**src/rtl/vga_timing_pkg.sv**
```systemverilog
// Shared timing types, mode constants and geometry helpers
// for the VGA timing generator.
package vga_timing_pkg;

    typedef struct packed {
        logic [15:0] display;
        logic [15:0] front;
        logic [15:0] sync;
        logic [15:0] back;
    } timing_t;

    typedef struct packed {
        timing_t h;
        timing_t v;
    } vga_mode_t;

    localparam vga_mode_t VGA_640x480_60 = '{
        h: '{16'd640, 16'd16, 16'd96, 16'd48},
        v: '{16'd480, 16'd10, 16'd2, 16'd33}
    };

    localparam vga_mode_t VGA_640x400_70 = '{
        h: '{16'd640, 16'd16, 16'd96, 16'd48},
        v: '{16'd400, 16'd12, 16'd2, 16'd35}
    };

    function automatic int unsigned total(timing_t t);
        return 32'(t.display) + 32'(t.front) + 32'(t.sync) + 32'(t.back);
    endfunction

    function automatic int unsigned sync_lo(timing_t t);
        return 32'(t.display) + 32'(t.front);
    endfunction

    function automatic int unsigned sync_hi(timing_t t);
        return 32'(t.display) + 32'(t.front) + 32'(t.sync);
    endfunction

endpackage

```
**src/rtl/vga_axis_counter.sv**
```systemverilog
// One beam axis: position counter with wrap, plus sync and visible
// flags decoded from the position being loaded.
module vga_axis_counter #(
    parameter int   W        = 10,
    parameter logic RST_SYNC = 1'b1
) (
    input  logic         clk,
    input  logic         rst_n,
    input  logic         i_ce,
    input  logic         i_adv,
    input  logic [W-1:0] i_last,
    input  logic [W:0]   i_disp,
    input  logic [W:0]   i_sync_lo,
    input  logic [W:0]   i_sync_hi,
    input  logic         i_pol,
    output logic [W-1:0] o_pos,
    output logic         o_sync,
    output logic         o_vis
);

    logic [W-1:0] r_pos;
    logic         r_sync;
    logic         r_vis;
    logic [W-1:0] w_next;
    logic [W:0]   w_next_x;
    logic         w_in_sync;

    always_comb begin
        w_next = r_pos;
        if (i_adv) begin
            w_next = (r_pos == i_last) ? '0 : r_pos + 1'b1;
        end
    end

    assign w_next_x  = {1'b0, w_next};
    assign w_in_sync = (w_next_x >= i_sync_lo) && (w_next_x < i_sync_hi);

    always_ff @(posedge clk) begin
        if (!rst_n) begin
            r_pos  <= '0;
            r_sync <= RST_SYNC;
            r_vis  <= 1'b0;
        end else if (i_ce) begin
            r_pos  <= w_next;
            r_sync <= w_in_sync ? i_pol : ~i_pol;
            r_vis  <= (w_next_x < i_disp);
        end
    end

    assign o_pos  = r_pos;
    assign o_sync = r_sync;
    assign o_vis  = r_vis;

endmodule

```
**src/rtl/vga_timing_gen.sv**
```systemverilog
// VGA raster timing generator with two selectable timing sets,
// switched only at frame boundaries.
module vga_timing_gen
    import vga_timing_pkg::*;
#(
    parameter timing_t H_A     = VGA_640x480_60.h,
    parameter timing_t V_A     = VGA_640x480_60.v,
    parameter timing_t H_B     = VGA_640x400_70.h,
    parameter timing_t V_B     = VGA_640x400_70.v,
    parameter logic    HPOL_A  = 1'b0,
    parameter logic    VPOL_A  = 1'b0,
    parameter logic    HPOL_B  = 1'b0,
    parameter logic    VPOL_B  = 1'b1,
    parameter int      FRAME_W = 12,
    parameter int      HW      = 10,
    parameter int      VW      = 10
) (
    input  logic               clk,
    input  logic               rst_n,
    input  logic               ce,
    input  logic               mode_sel,
    output logic [HW-1:0]      hpos,
    output logic [VW-1:0]      vpos,
    output logic               hsync,
    output logic               vsync,
    output logic               display_on,
    output logic               line_start,
    output logic               frame_start,
    output logic [FRAME_W-1:0] frame_count,
    output logic               mode_active
);

    localparam int unsigned HT_A = total(H_A);
    localparam int unsigned VT_A = total(V_A);
    localparam int unsigned HT_B = total(H_B);
    localparam int unsigned VT_B = total(V_B);

    if (HT_A > 2**HW || HT_B > 2**HW || VT_A > 2**VW || VT_B > 2**VW) begin : g_bad_width
        $error("vga_timing_gen: timing total exceeds position width");
    end

    logic               r_mode;
    logic               r_ls;
    logic               r_fs;
    logic [FRAME_W-1:0] r_fc;

    logic          w_mode_nxt;
    logic          w_h_wrap;
    logic          w_f_wrap;
    logic [HW-1:0] w_h_last;
    logic [VW-1:0] w_v_last;
    timing_t       w_hn;
    timing_t       w_vn;
    logic          w_hpol;
    logic          w_vpol;
    logic          w_h_vis;
    logic          w_v_vis;

    // Wrap uses the set in force; decodes use the set the wrap loads.
    assign w_h_last   = r_mode ? HW'(HT_B - 1) : HW'(HT_A - 1);
    assign w_v_last   = r_mode ? VW'(VT_B - 1) : VW'(VT_A - 1);
    assign w_h_wrap   = (hpos == w_h_last);
    assign w_f_wrap   = w_h_wrap && (vpos == w_v_last);
    assign w_mode_nxt = w_f_wrap ? mode_sel : r_mode;

    assign w_hn   = w_mode_nxt ? H_B : H_A;
    assign w_vn   = w_mode_nxt ? V_B : V_A;
    assign w_hpol = w_mode_nxt ? HPOL_B : HPOL_A;
    assign w_vpol = w_mode_nxt ? VPOL_B : VPOL_A;

    vga_axis_counter #(.W(HW), .RST_SYNC(~HPOL_A)) u_h (
        .clk       (clk),
        .rst_n     (rst_n),
        .i_ce      (ce),
        .i_adv     (1'b1),
        .i_last    (w_h_last),
        .i_disp    ((HW+1)'(w_hn.display)),
        .i_sync_lo ((HW+1)'(sync_lo(w_hn))),
        .i_sync_hi ((HW+1)'(sync_hi(w_hn))),
        .i_pol     (w_hpol),
        .o_pos     (hpos),
        .o_sync    (hsync),
        .o_vis     (w_h_vis)
    );

    vga_axis_counter #(.W(VW), .RST_SYNC(~VPOL_A)) u_v (
        .clk       (clk),
        .rst_n     (rst_n),
        .i_ce      (ce),
        .i_adv     (w_h_wrap),
        .i_last    (w_v_last),
        .i_disp    ((VW+1)'(w_vn.display)),
        .i_sync_lo ((VW+1)'(sync_lo(w_vn))),
        .i_sync_hi ((VW+1)'(sync_hi(w_vn))),
        .i_pol     (w_vpol),
        .o_pos     (vpos),
        .o_sync    (vsync),
        .o_vis     (w_v_vis)
    );

    always_ff @(posedge clk) begin
        if (!rst_n) begin
            r_mode <= 1'b0;
            r_ls   <= 1'b0;
            r_fs   <= 1'b0;
            r_fc   <= '0;
        end else begin
            r_ls <= ce & w_h_wrap;
            r_fs <= ce & w_f_wrap;
            if (ce) begin
                r_mode <= w_mode_nxt;
                if (w_f_wrap) begin
                    r_fc <= r_fc + 1'b1;
                end
            end
        end
    end

    assign display_on  = w_h_vis & w_v_vis;
    assign line_start  = r_ls;
    assign frame_start = r_fs;
    assign frame_count = r_fc;
    assign mode_active = r_mode;

endmodule

```
**config.mk**
```make
export PLATFORM = ihp-sg13g2
export DESIGN_NAME = vga_timing_gen
export DESIGN_NICKNAME = d
export VERILOG_FILES = /design/src/rtl/vga_timing_pkg.sv /design/src/rtl/vga_axis_counter.sv /design/src/rtl/vga_timing_gen.sv
export SDC_FILE = /design/constraint.sdc
export NUM_CORES = 1
export LEC_CHECK = 0
export BUFFER_PORTS_ARGS = -buffer_cell sg13g2_buf_2
export CORE_ASPECT_RATIO = 0.8
export CORE_MARGIN = 22
export CORE_UTILIZATION = 50
export DETAILED_ROUTE_END_ITERATION = 10
export GPL_TIMING_DRIVEN = 0
export PLACE_DENSITY = 0.68
export SYNTH_ARGS = -nofsm -noshare
export SYNTH_HDL_FRONTEND = slang
export SYNTH_HIERARCHICAL = 1
export SYNTH_SLANG_ARGS = --single-unit
```
**constraint.sdc**
```tcl
create_clock -name clk -period 2.8 [get_ports clk]
set_input_delay 0.42 -clock clk [delete_from_list [all_inputs] [get_ports clk]]
set_output_delay 0.42 -clock clk [all_outputs]
set_load 0.02 [all_outputs]
```
==> impl_metrics.py, run 1 <==
metrics = {
    "logic_synthesis": {
        "ys_top_cells_by_area": "dfrbpq_1 22%, xnor2_1 7.6%, o21ai_1 7.3%",
        "yosys.area.top_type": "dfrbpq_1",
        "synth-seq-cells": 39,
        "yosys_most_used_dff": "dfrbpq_1",
        "synth_cells": 717,
        "synth.distinct_cells": 35,
        "ys.warnings.count": 5,
        "synth_top_area_frac": 0.222,
        "yosysSeqAreaShare": 0.222,
        "synth_area_per_cell_sq_um": 12.0,
        "syn_area_sq_um": 8610,
    },
    "global_routing": {
        "grt_pass1_vias": 5427,
        "grt-ovfl-total": 0,
        "grt_first_pass_wirelength_um": 34000,
        "track_usage": 0.0928,
        "grt_start_max_net_pins": 11,
        "antenna_found_initial": 0,
    },
    "timing": {
        "fin_crit_sh": 0.951,
        "period_minus_slack_ns": 2.66,
        "fmax_mhz": 376,
        "finalMaxSlewViolations": 0,
        "slew_headroom": 0.854,
        "fanout_violations": 0,
        "layout_setup_ws_ns": 0.137,
        "worstMarginPinSlew_ns": 0.367,
        "fin_skew_ns": 0.00358,
        "setup_viol": 0,
        "hold_violations": 0,
    },
    "routing": {
        "via_count": 5709,
        "first_pass_iters": 4,
        "routed_wl_um": 21500,
        "drt_iter0_markers": 346,
        "ant_nets": 0,
        "remaining_drc_errors": 0,
        "viasPerCell": 5.43,
        "wire_per_inst_um": 20.5,
    },
    "power_and_ir_drop": {
        "clkPwrFrac": 0.305,
        "switching_share": 0.183,
        "p_leak_nw": 359,
        "powerDensity_nw_per_um2": 111,
        "vdd_drop_max_mv": 1.96,
        "seqPwrFrac": 0.602,
        "fin_total_pwr_mw": 1.26,
        "p_switching_mw": 0.231,
        "comb_power_share": 0.093,
        "p_int_mw": 1.03,
    },
    "floorplanning": {
        "tap-cell-count": 0,
        "ioPinCount": 42,
        "fp-row-count": 30,
        "chipHeight_um": 161,
        "die_w_um": 191,
        "start_util": 0.519,
        "core_area_sq_um": 16600,
        "dieArea_sq_um": 30800,
    },
    "cells_and_area": {
        "multi_input_area_sq_um": 5910,
        "layout.nets": 1056,
        "mostFrequentLayoutCell": "tielo",
        "syn_to_final_growth_pct": 32.4,
        "fill_cells": 942,
        "drive_gt1_frac": 0.115,
        "diodes": 0,
        "mostFrequentLayoutCells": "118 x tielo, 103 x tiehi, 83 x nor2_1, 73 x buf_1, 69 x o21ai_1",
        "seqCellArea_sq_um": 1920,
    },
    "clock_network": {
        "htreeDepth": 3,
        "cts_tree": "done",
        "cts-root-buf": "buf_8",
        "clockBufferDepth": 2,
        "holdBufCountCts": 0,
        "clk_latency_ns": 0.17,
        "numCtsBuffers": 9,
        "cts.sinks": 39,
        "path_clk_slew_ns": 0.03,
    },
    "critical_path": {
        "end_kind": "flip-flop",
        "critPathMaxFanout": 8,
        "path_cells": "buf_4, nor4_2, and3_2, buf_1, nand4_1, buf_4, nor3_2, mux2_1, nor4_2, a22oi_1, or3_1, a221oi_1, o21ai_1, xnor2_1, o21ai_1",
        "path_class": "flip-flop to flip-flop",
        "worst-path-buf-inv": 3,
        "crit_required_ns": 2.84,
        "critPathArrivalTime_ns": 2.71,
        "max_stage_delay_ns": 0.28,
        "start_kind": "flip-flop",
        "crit_path_top_delay_cell": "mux2_1",
        "path_delay_family": "simple AND/OR/NAND/NOR gates",
    },
    "hold_path": {
        "hp-class": "flip-flop to flip-flop",
    },
    "place": {
        "hpwl_um": 17400,
        "place_congestion": 0.500,
        "dp_slack_ns": -0.536,
        "port_buffers": 41,
    },
    "status": {
        "outcome": "finished clean",
    },
    "job": {
        "drv_cap": 0,
    },
}
==> routing by layer <==
layer / up-vias / wire [um] / global-route usage
Metal3: 220 / 10200 / 0.162
Metal2: 2472 / 10300 / 0.215
Metal5: - / 9 / 0
Metal1: 3015 / - / -
Metal4: 2 / 990 / 0
==> worst reg2reg max path, delay by kind of cell (launching register included) <==
| kind | cells | stage delay [ns] |
|---|---|---|
| muxes | 1 | 0.28 |
| AOI/OAI and AO/OA | 4 | 0.43 |
| xor gates and xnor gates | 1 | 0.11 |
| buffers and inverters | 3 | 0.43 |
| and+or+nand+nor | 6 | 1.07 |
| DFF | 1 | 0.20 |
==> per-stage QoR <==
step                setup TNS, ns  instance area (sq um)  hold slack (ns)   util  cells
finish                          0                  11400            0.331  0.687   1051
global route              -0.0112                  11400            0.349  0.687   1051
CTS                             0                  11200            0.334  0.672   1029
detailed placement         -0.800                  10900            0.326  0.654   1016
global placement           -0.387                  10600            0.311  0.636    975
floorplan                       0                  10200            0.297      -    934
==> layout make-up <==
type / count / share of cell area
flip-flops and latches: 39 / 0.168
tie cells: 221 / 0.141
plain buffers: 43 / 0.0385
multi-input cells: 568 / 0.518
clock inverters: 1 / 0.000477
inverters: 63 / 0.0307
repair buffers: 107 / 0.0844
clock buffers: 9 / 0.0186
==> state kept, by name, indices dropped and copies added (netlist names) <==
| signal | cells |
|---|---|
| u_v/o_sync | 1 |
| u_h/o_vis | 1 |
| u_h/o_sync | 1 |
| mode_active | 1 |
| u_v/o_vis | 1 |
| u_h/o_pos | 10 |
| frame_count | 12 |
| line_start | 1 |
| frame_start | 1 |
| u_v/o_pos | 10 |
==> cell families (layout without fill, tap and decap cells) <==
group / Yosys count / count (layout) / share of synthesized area
and+or+nand+nor: 331 / 331 / 0.367
AOI/OAI and AO/OA: 182 / 182 / 0.220
buffers and inverters: 106 / 223 / 0.0908
xor gates and xnor gates: 45 / 45 / 0.0759
DFF: 39 / 39 / 0.222
muxes: 10 / 10 / 0.0213
other: 4 / 221 / 0.00337
==> cell usage after synthesis (3+ instances only) <==
cell,number
and4_1,6
a22oi_1,28
nand4_1,23
nand2b_1,25
inv_1,63
nor3_2,8
nand2_1,41
nor4_2,8
mux2_1,9
dfrbpq_1,39
nor3_1,25
nand3_1,33
and2_1,9
buf_8,4
o21ai_1,69
or2_1,14
xnor2_1,45
buf_1,17
a221oi_1,30
nor2_1,83
or3_1,16
a21o_1,8
nor4_1,7
buf_2,18
and3_1,7
nor2_2,5
nor2b_1,10
buf_4,4
a21oi_1,47
tiehi,3
nand3b_1,7
==> path summary, 6_finish.rpt <==
| kind | cells after the start | slack [ns] | endpoint | startpoint |
|---|---|---|---|---|
| max reg2reg | 15 | 0.14 | u_v/o_sync | u_h/o_pos[6] |
| max | 15 | 0.14 | u_v/o_sync | u_h/o_pos[6] |
| min reg2reg | 2 | 0.33 | u_v/o_sync | u_v/o_sync |
| min | 2 | 0.33 | u_v/o_sync | u_v/o_sync |
==> repair_timing <==
item,in CTS,in global routing
setup endpoints to repair,2,1
gates cloned,0,0
setup buffers,4,23
resized for setup,18,16
pin swaps,9,18
==> power groups by stage <==
stage	sequential [mW]	clock, mW	combinational [mW]
after global placement	0.767	0	0.0991
after detailed placement	0.767	0	0.105
after CTS	0.760	0.393	0.105
after global routing	0.761	0.413	0.135
final	0.761	0.385	0.118
after floorplan	0.767	0	0.0837
Note: power is estimated with default switching activity, not from simulation.
==> run 2: changes to the inputs <==
CELL_PAD_IN_SITES_DETAIL_PLACEMENT = 0   (was not set)
CELL_PAD_IN_SITES_GLOBAL_PLACEMENT = 1   (was not set)
CORE_UTILIZATION = 48   (was 50)
PLACE_DENSITY = not set   (was 0.68)
PLACE_DENSITY_LB_ADDON = 0.1   (was not set)
==> run 2 against run 1 <==
  * Sequential power hardly changed
  * Setup slack worse by 0.0035 ns
  * Final area is 0.95% higher
  * Non-clock buffer count is 8 higher
==> impl_metrics.py, run 2 (synthesized netlist as in run 1, its figures left out) <==
metrics = {
    "status": {
        "outcome": "finished clean",
    },
    "global_routing": {
        "antenna_found_initial": 0,
        "grt_start_max_net_pins": 11,
        "track_usage": 0.0912,
        "grt_pass1_vias": 5454,
        "grt-ovfl-total": 0,
        "grt_first_pass_wirelength_um": 33600,
    },
    "power_and_ir_drop": {
        "p_leak_nw": 409,
        "powerDensity_nw_per_um2": 110,
        "vdd_drop_max_mv": 6.52,
        "comb_power_share": 0.092,
        "switching_share": 0.187,
        "p_switching_mw": 0.237,
        "clkPwrFrac": 0.309,
        "seqPwrFrac": 0.599,
        "p_int_mw": 1.03,
    },
    "job": {
        "drv_cap": 0,
    },
    "timing": {
        "fin_skew_ns": 0.00279,
        "worstMarginPinSlew_ns": 0.344,
        "slew_headroom": 0.863,
        "layout_setup_ws_ns": 0.134,
        "setup_viol": 0,
        "period_minus_slack_ns": 2.67,
        "hold_violations": 0,
        "fmax_mhz": 375,
        "finalMaxSlewViolations": 0,
        "rsz0062_at_grt": "yes",
        "fin_crit_sh": 0.952,
        "tns_ns": 0,
        "fanout_violations": 0,
    },
    "routing": {
        "viasPerCell": 5.28,
        "wire_per_inst_um": 20.2,
        "routed_wl_um": 21400,
        "remaining_drc_errors": 0,
        "via_count": 5589,
        "drt_iter0_markers": 353,
        "first_pass_iters": 5,
        "ant_nets": 0,
    },
    "place": {
        "place_congestion": 0.500,
        "port_buffers": 41,
        "hpwl_um": 17200,
        "dp_slack_ns": -0.524,
        "place_area_sq_um": 10900,
        "dp_cells": 1016,
    },
    "hold_path": {
        "worstHoldStart": "frame_count[11]",
        "holdPathStages": 2,
        "hold_path_end": "frame_count[11]",
        "hp-class": "flip-flop to flip-flop",
    },
    "critical_path": {
        "crit_path_top_delay_cell": "a221oi_1",
        "r2r_start": "mode_active",
        "r2r_slack_ns": 0.13,
        "start_kind": "flip-flop",
        "path_class": "flip-flop to flip-flop",
        "critPathArrivalTime_ns": 2.72,
        "end_kind": "flip-flop",
        "path_cells": "buf_8, nand3b_1, nor4_2, or2_1, nand3_1, mux2_2, buf_8, buf_16, inv_8, buf_16, or2_1, a221oi_1, a221oi_1, a221oi_1, o21ai_1, buf_1, a22oi_1, o21ai_1, xnor2_1, o21ai_1",
        "max_stage_delay_ns": 0.26,
        "r2r_cells": 20,
        "critPathMaxFanout": 5,
        "crit_required_ns": 2.85,
        "rr_endpoint": "u_v/o_sync",
    },
    "floorplanning": {
        "tap-cell-count": 0,
        "die_w_um": 194,
        "start_util": 0.492,
        "chipHeight_um": 164,
        "ioPinCount": 42,
        "fp-row-count": 31,
        "dieArea_sq_um": 31700,
        "core_area_sq_um": 17500,
    },
    "cells_and_area": {
        "design_area_sq_um": 11500,
        "fill_cells": 1005,
        "mostFrequentLayoutCells": "118 x tielo, 103 x tiehi, 83 x nor2_1, 80 x buf_1, 69 x o21ai_1",
        "drive_gt1_frac": 0.117,
        "largest_reg_flops": 12,
        "finish.utilization": 0.658,
        "mostFrequentLayoutCell": "tielo",
        "fin_cells": 1059,
        "layout.nets": 1064,
        "diodes": 0,
        "syn_to_final_growth_pct": 33.7,
    },
    "clock_network": {
        "path_clk_slew_ns": 0.03,
        "cts.sinks": 39,
        "htreeDepth": 3,
        "cts_tree": "done",
        "numCtsBuffers": 9,
        "clk_latency_ns": 0.18,
        "clockBufferDepth": 2,
        "holdBufCountCts": 0,
        "cts-root-buf": "buf_8",
    },
}
-- run 2: per-stage QoR --
stage	power (mW)	hold slack (ns)
floorplan	0.851	0.297
global placement	0.866	0.309
detailed placement	0.872	0.323
CTS	1.26	0.331
global route	1.32	0.357
finish	1.27	0.326
-- run 2: worst max-delay path by stage --
stage | slack (ns) | to | start | cells past startpoint
after floorplan | 0.27 | u_v/o_sync | u_h/o_pos[8] | 16
after global placement | -0.41 | u_v/o_sync | u_h/o_pos[8] | 16
after detailed placement | -0.52 | u_v/o_sync | u_h/o_pos[6] | 20
after CTS | 0.02 | u_v/o_sync | mode_active | 19
after global routing | -0.07 | u_v/o_sync | mode_active | 19
final | 0.13 | u_v/o_sync | mode_active | 20
-- run 2: final cells by class --
class / count / area [sq um] / area share
repair buffers: 115 / 1070 / 0.0925
flip-flops and latches: 39 / 1930 / 0.167
multi-input cells: 568 / 5900 / 0.513
inverters: 63 / 356 / 0.0309
tie cells: 221 / 1600 / 0.139
clock inverters: 1 / 5.44 / 0.000473
clock buffers: 9 / 212 / 0.0184
plain buffers: 43 / 439 / 0.0382
-- run 2: power groups by stage --
stage / Sequential [mW] / Combinational [mW] / Clock, mW
after floorplan: 0.767 / 0.0837 / 0
after global placement: 0.766 / 0.0994 / 0
after detailed placement: 0.767 / 0.105 / 0
after CTS: 0.760 / 0.105 / 0.399
after global routing: 0.761 / 0.135 / 0.421
final: 0.761 / 0.116 / 0.392
-- run 2: layer usage --
metal   vias up  share of wire  global-route usage  wire length (um)
Metal1     3024              -                   -                 -
Metal2     2383           0.48               0.202             10200
Metal3      178           0.48               0.164             10300
Metal4        4          0.036            0.000287               777
Metal5        -         0.0062             0.00202               132
-- run 2: timing repair --
item | in CTS | in global routing
pin swaps | 6 | 19
hold endpoints to repair | 0 | 0
setup endpoints to repair | 2 | 1
setup buffers | 2 | 32
gates resized for setup | 18 | 23
-- run 2: critical path, delay by kind of cell (launching register included) --
| kind | cells | cell delay (ns) |
|---|---|---|
| compound gates | 7 | 0.99 |
| xor+xnor | 1 | 0.11 |
| buf+inv | 6 | 0.44 |
| flops | 1 | 0.19 |
| mux | 1 | 0.19 |
| simple gates | 5 | 0.63 |
==> run 3: changes to the inputs <==
==> constraint.sdc (replaced) <==
create_clock -name clk -period 2.8 [get_ports clk]
set_input_delay 0 -clock clk [delete_from_list [all_inputs] [get_ports clk]]
set_output_delay 0 -clock clk [all_outputs]
set_load 0.02 [all_outputs]
==> run 3 against run 2 <==
  * Maximum frequency grew 0.36%
  * Clock power is essentially flat
  * Sequential share of layout area is essentially flat
  * Clock-buffer cell count is the same
  * Hold slack lost 0.30 ns
  * First-iteration DRC count shrank 8.5%
  * Power is essentially flat
  * Final area grew 0.14%
  * Routed wire length is the same
  * Clock skew is essentially flat
  * Non-clock buffer count grew 1
  * Largest power group unchanged
  * Highest routed layer unchanged
==> impl_metrics.py, run 3 (synthesized netlist as in run 1, its figures left out) <==
metrics = {
    "cells_and_area": {
        "mostFrequentLayoutCell": "tielo",
        "largest_reg_flops": 12,
        "finish.utilization": 0.659,
        "mostFrequentLayoutCells": "118 x tielo, 103 x tiehi, 83 x nor2_1, 80 x buf_1, 69 x o21ai_1",
        "drive_gt1_frac": 0.117,
        "diodes": 0,
        "syn_to_final_growth_pct": 33.9,
        "layout.nets": 1065,
    },
    "timing": {
        "fanout_violations": 0,
        "period_minus_slack_ns": 2.66,
        "setup_viol": 0,
        "fin_crit_sh": 0.949,
        "holdWs_ns": 0.0220,
        "fin_skew_ns": 0.00270,
        "fmax_mhz": 376,
        "rsz0062_at_grt": "yes",
        "worstMarginPinSlew_ns": 0.344,
        "slew_headroom": 0.863,
        "finalMaxSlewViolations": 0,
        "hold_violations": 0,
    },
    "floorplanning": {
        "tap-cell-count": 0,
        "start_util": 0.492,
        "chipHeight_um": 164,
        "core_area_sq_um": 17500,
        "ioPinCount": 42,
        "die_w_um": 194,
        "dieArea_sq_um": 31700,
        "fp-row-count": 31,
    },
    "routing": {
        "routed_wl_um": 21400,
        "via_count": 5605,
        "ant_nets": 0,
        "wire_per_inst_um": 20.2,
        "remaining_drc_errors": 0,
        "drt_iter0_markers": 323,
        "viasPerCell": 5.29,
        "first_pass_iters": 4,
    },
    "global_routing": {
        "track_usage": 0.0912,
        "grt-ovfl-total": 0,
        "grt_first_pass_wirelength_um": 33600,
        "grt_start_max_net_pins": 11,
        "grt_pass1_vias": 5460,
        "antenna_found_initial": 0,
    },
    "power_and_ir_drop": {
        "p_switching_mw": 0.236,
        "switching_share": 0.186,
        "p_leak_nw": 409,
        "seqPwrFrac": 0.599,
        "p_int_mw": 1.03,
        "comb_power_share": 0.092,
        "vdd_drop_max_mv": 6.51,
        "clkPwrFrac": 0.309,
        "powerDensity_nw_per_um2": 110,
    },
    "critical_path": {
        "critPathMaxFanout": 8,
        "endpoint": "u_v/o_sync",
        "end_kind": "flip-flop",
        "r2r_slack_ns": 0.14,
        "startpoint": "mode_active",
        "path_class": "flip-flop to flip-flop",
        "critPathArrivalTime_ns": 2.71,
        "crit_required_ns": 2.85,
        "rr_endpoint": "u_v/o_sync",
        "r2r_cells": 20,
        "r2r_start": "mode_active",
        "start_kind": "flip-flop",
    },
    "place": {
        "hpwl_um": 17200,
        "place_congestion": 0.500,
        "port_buffers": 41,
    },
    "hold_path": {
        "hp-class": "input pin to flip-flop",
    },
    "clock_network": {
        "clk_latency_ns": 0.18,
        "numCtsBuffers": 9,
        "cts.sinks": 39,
        "clockBufferDepth": 2,
        "path_clk_slew_ns": 0.03,
        "cts-root-buf": "buf_8",
        "cts_tree": "done",
        "htreeDepth": 3,
    },
    "status": {
        "outcome": "finished clean",
    },
    "job": {
        "drv_cap": 0,
    },
}
[run 3: worst min-delay path by stage]
stage          startpoint            to  cells past startpoint
2_1_floorplan       rst_n  u_h/o_pos[9]                      1
3_3_place_gp           ce    line_start                      2
3_5_place_dp        rst_n     u_v/o_vis                      3
4_1_cts                ce    line_start                      2
5_1_grt                ce    line_start                      2
6_report               ce    line_start                      2
[run 3: power by group through the flow]
stage	sequential (mW)	clock, mW	combinational (mW)
after global placement	0.766	0	0.0994
final	0.761	0.392	0.117
after detailed placement	0.767	0	0.105
after floorplan	0.767	0	0.0837
after global routing	0.761	0.421	0.136
after CTS	0.760	0.399	0.106
[run 3: critical path: stages (launching register included)]
cell and delay (ns):
dfrbpq_2 0.19, buf_8 0.08, nand3b_1 0.11, nor4_2 0.17, or2_1 0.13, nand3_1 0.10, mux2_2 0.19, buf_8 0.10
buf_16 0.08, inv_8 0.03, buf_2 0.10, buf_2 0.13, nor2_1 0.06, mux2_1 0.16, nor4_2 0.13, a22oi_1 0.08
or3_1 0.21, a221oi_1 0.16, o21ai_1 0.11, xnor2_1 0.11, o21ai_1 0.09
[run 3: layout make-up]
cell class              instances  area [sq um]
multi-input cells             568          5900
flip-flops and latches         39          1930
fillers                      1003          5970
tie cells                     221          1600
clock inverters                 1          5.44
clock buffers                   9           212
inverters                      63           356
plain buffers                  43           439
repair buffers                116          1080
[run 3: metrics by stage]
| step | instances | setup slack [ns] | area [sq um] | TNS [ns] | total power [mW] |
|---|---|---|---|---|---|
| floorplan | 934 | 0.266 | 10200 | 0 | 0.851 |
| finish | 1060 | 0.144 | 11500 | 0 | 1.27 |
| global route | 1060 | -0.0733 | 11500 | -0.0733 | 1.32 |
| CTS | 1028 | 0.0175 | 11200 | 0 | 1.27 |
| global placement | 975 | -0.405 | 10600 | -0.413 | 0.866 |
| detailed placement | 1016 | -0.524 | 10900 | -0.747 | 0.872 |
[run 3: repair_timing]
action                                  4_1_cts  5_1_grt
endpoints found under the hold margin         1        0
endpoints found under the setup margin        2        1
pin swaps                                     6       19
hold buffers                                  1        0
resized for setup                            18       23
setup buffers                                 2       32
[run 3: layer usage]
metal / up-vias / wire [um] / GRT usage
Metal1: 3029 / - / -
Metal2: 2385 / 10100 / 0.202
Metal3: 183 / 10300 / 0.164
Metal4: 8 / 823 / 0.000287
Metal5: - / 146 / 0.00202
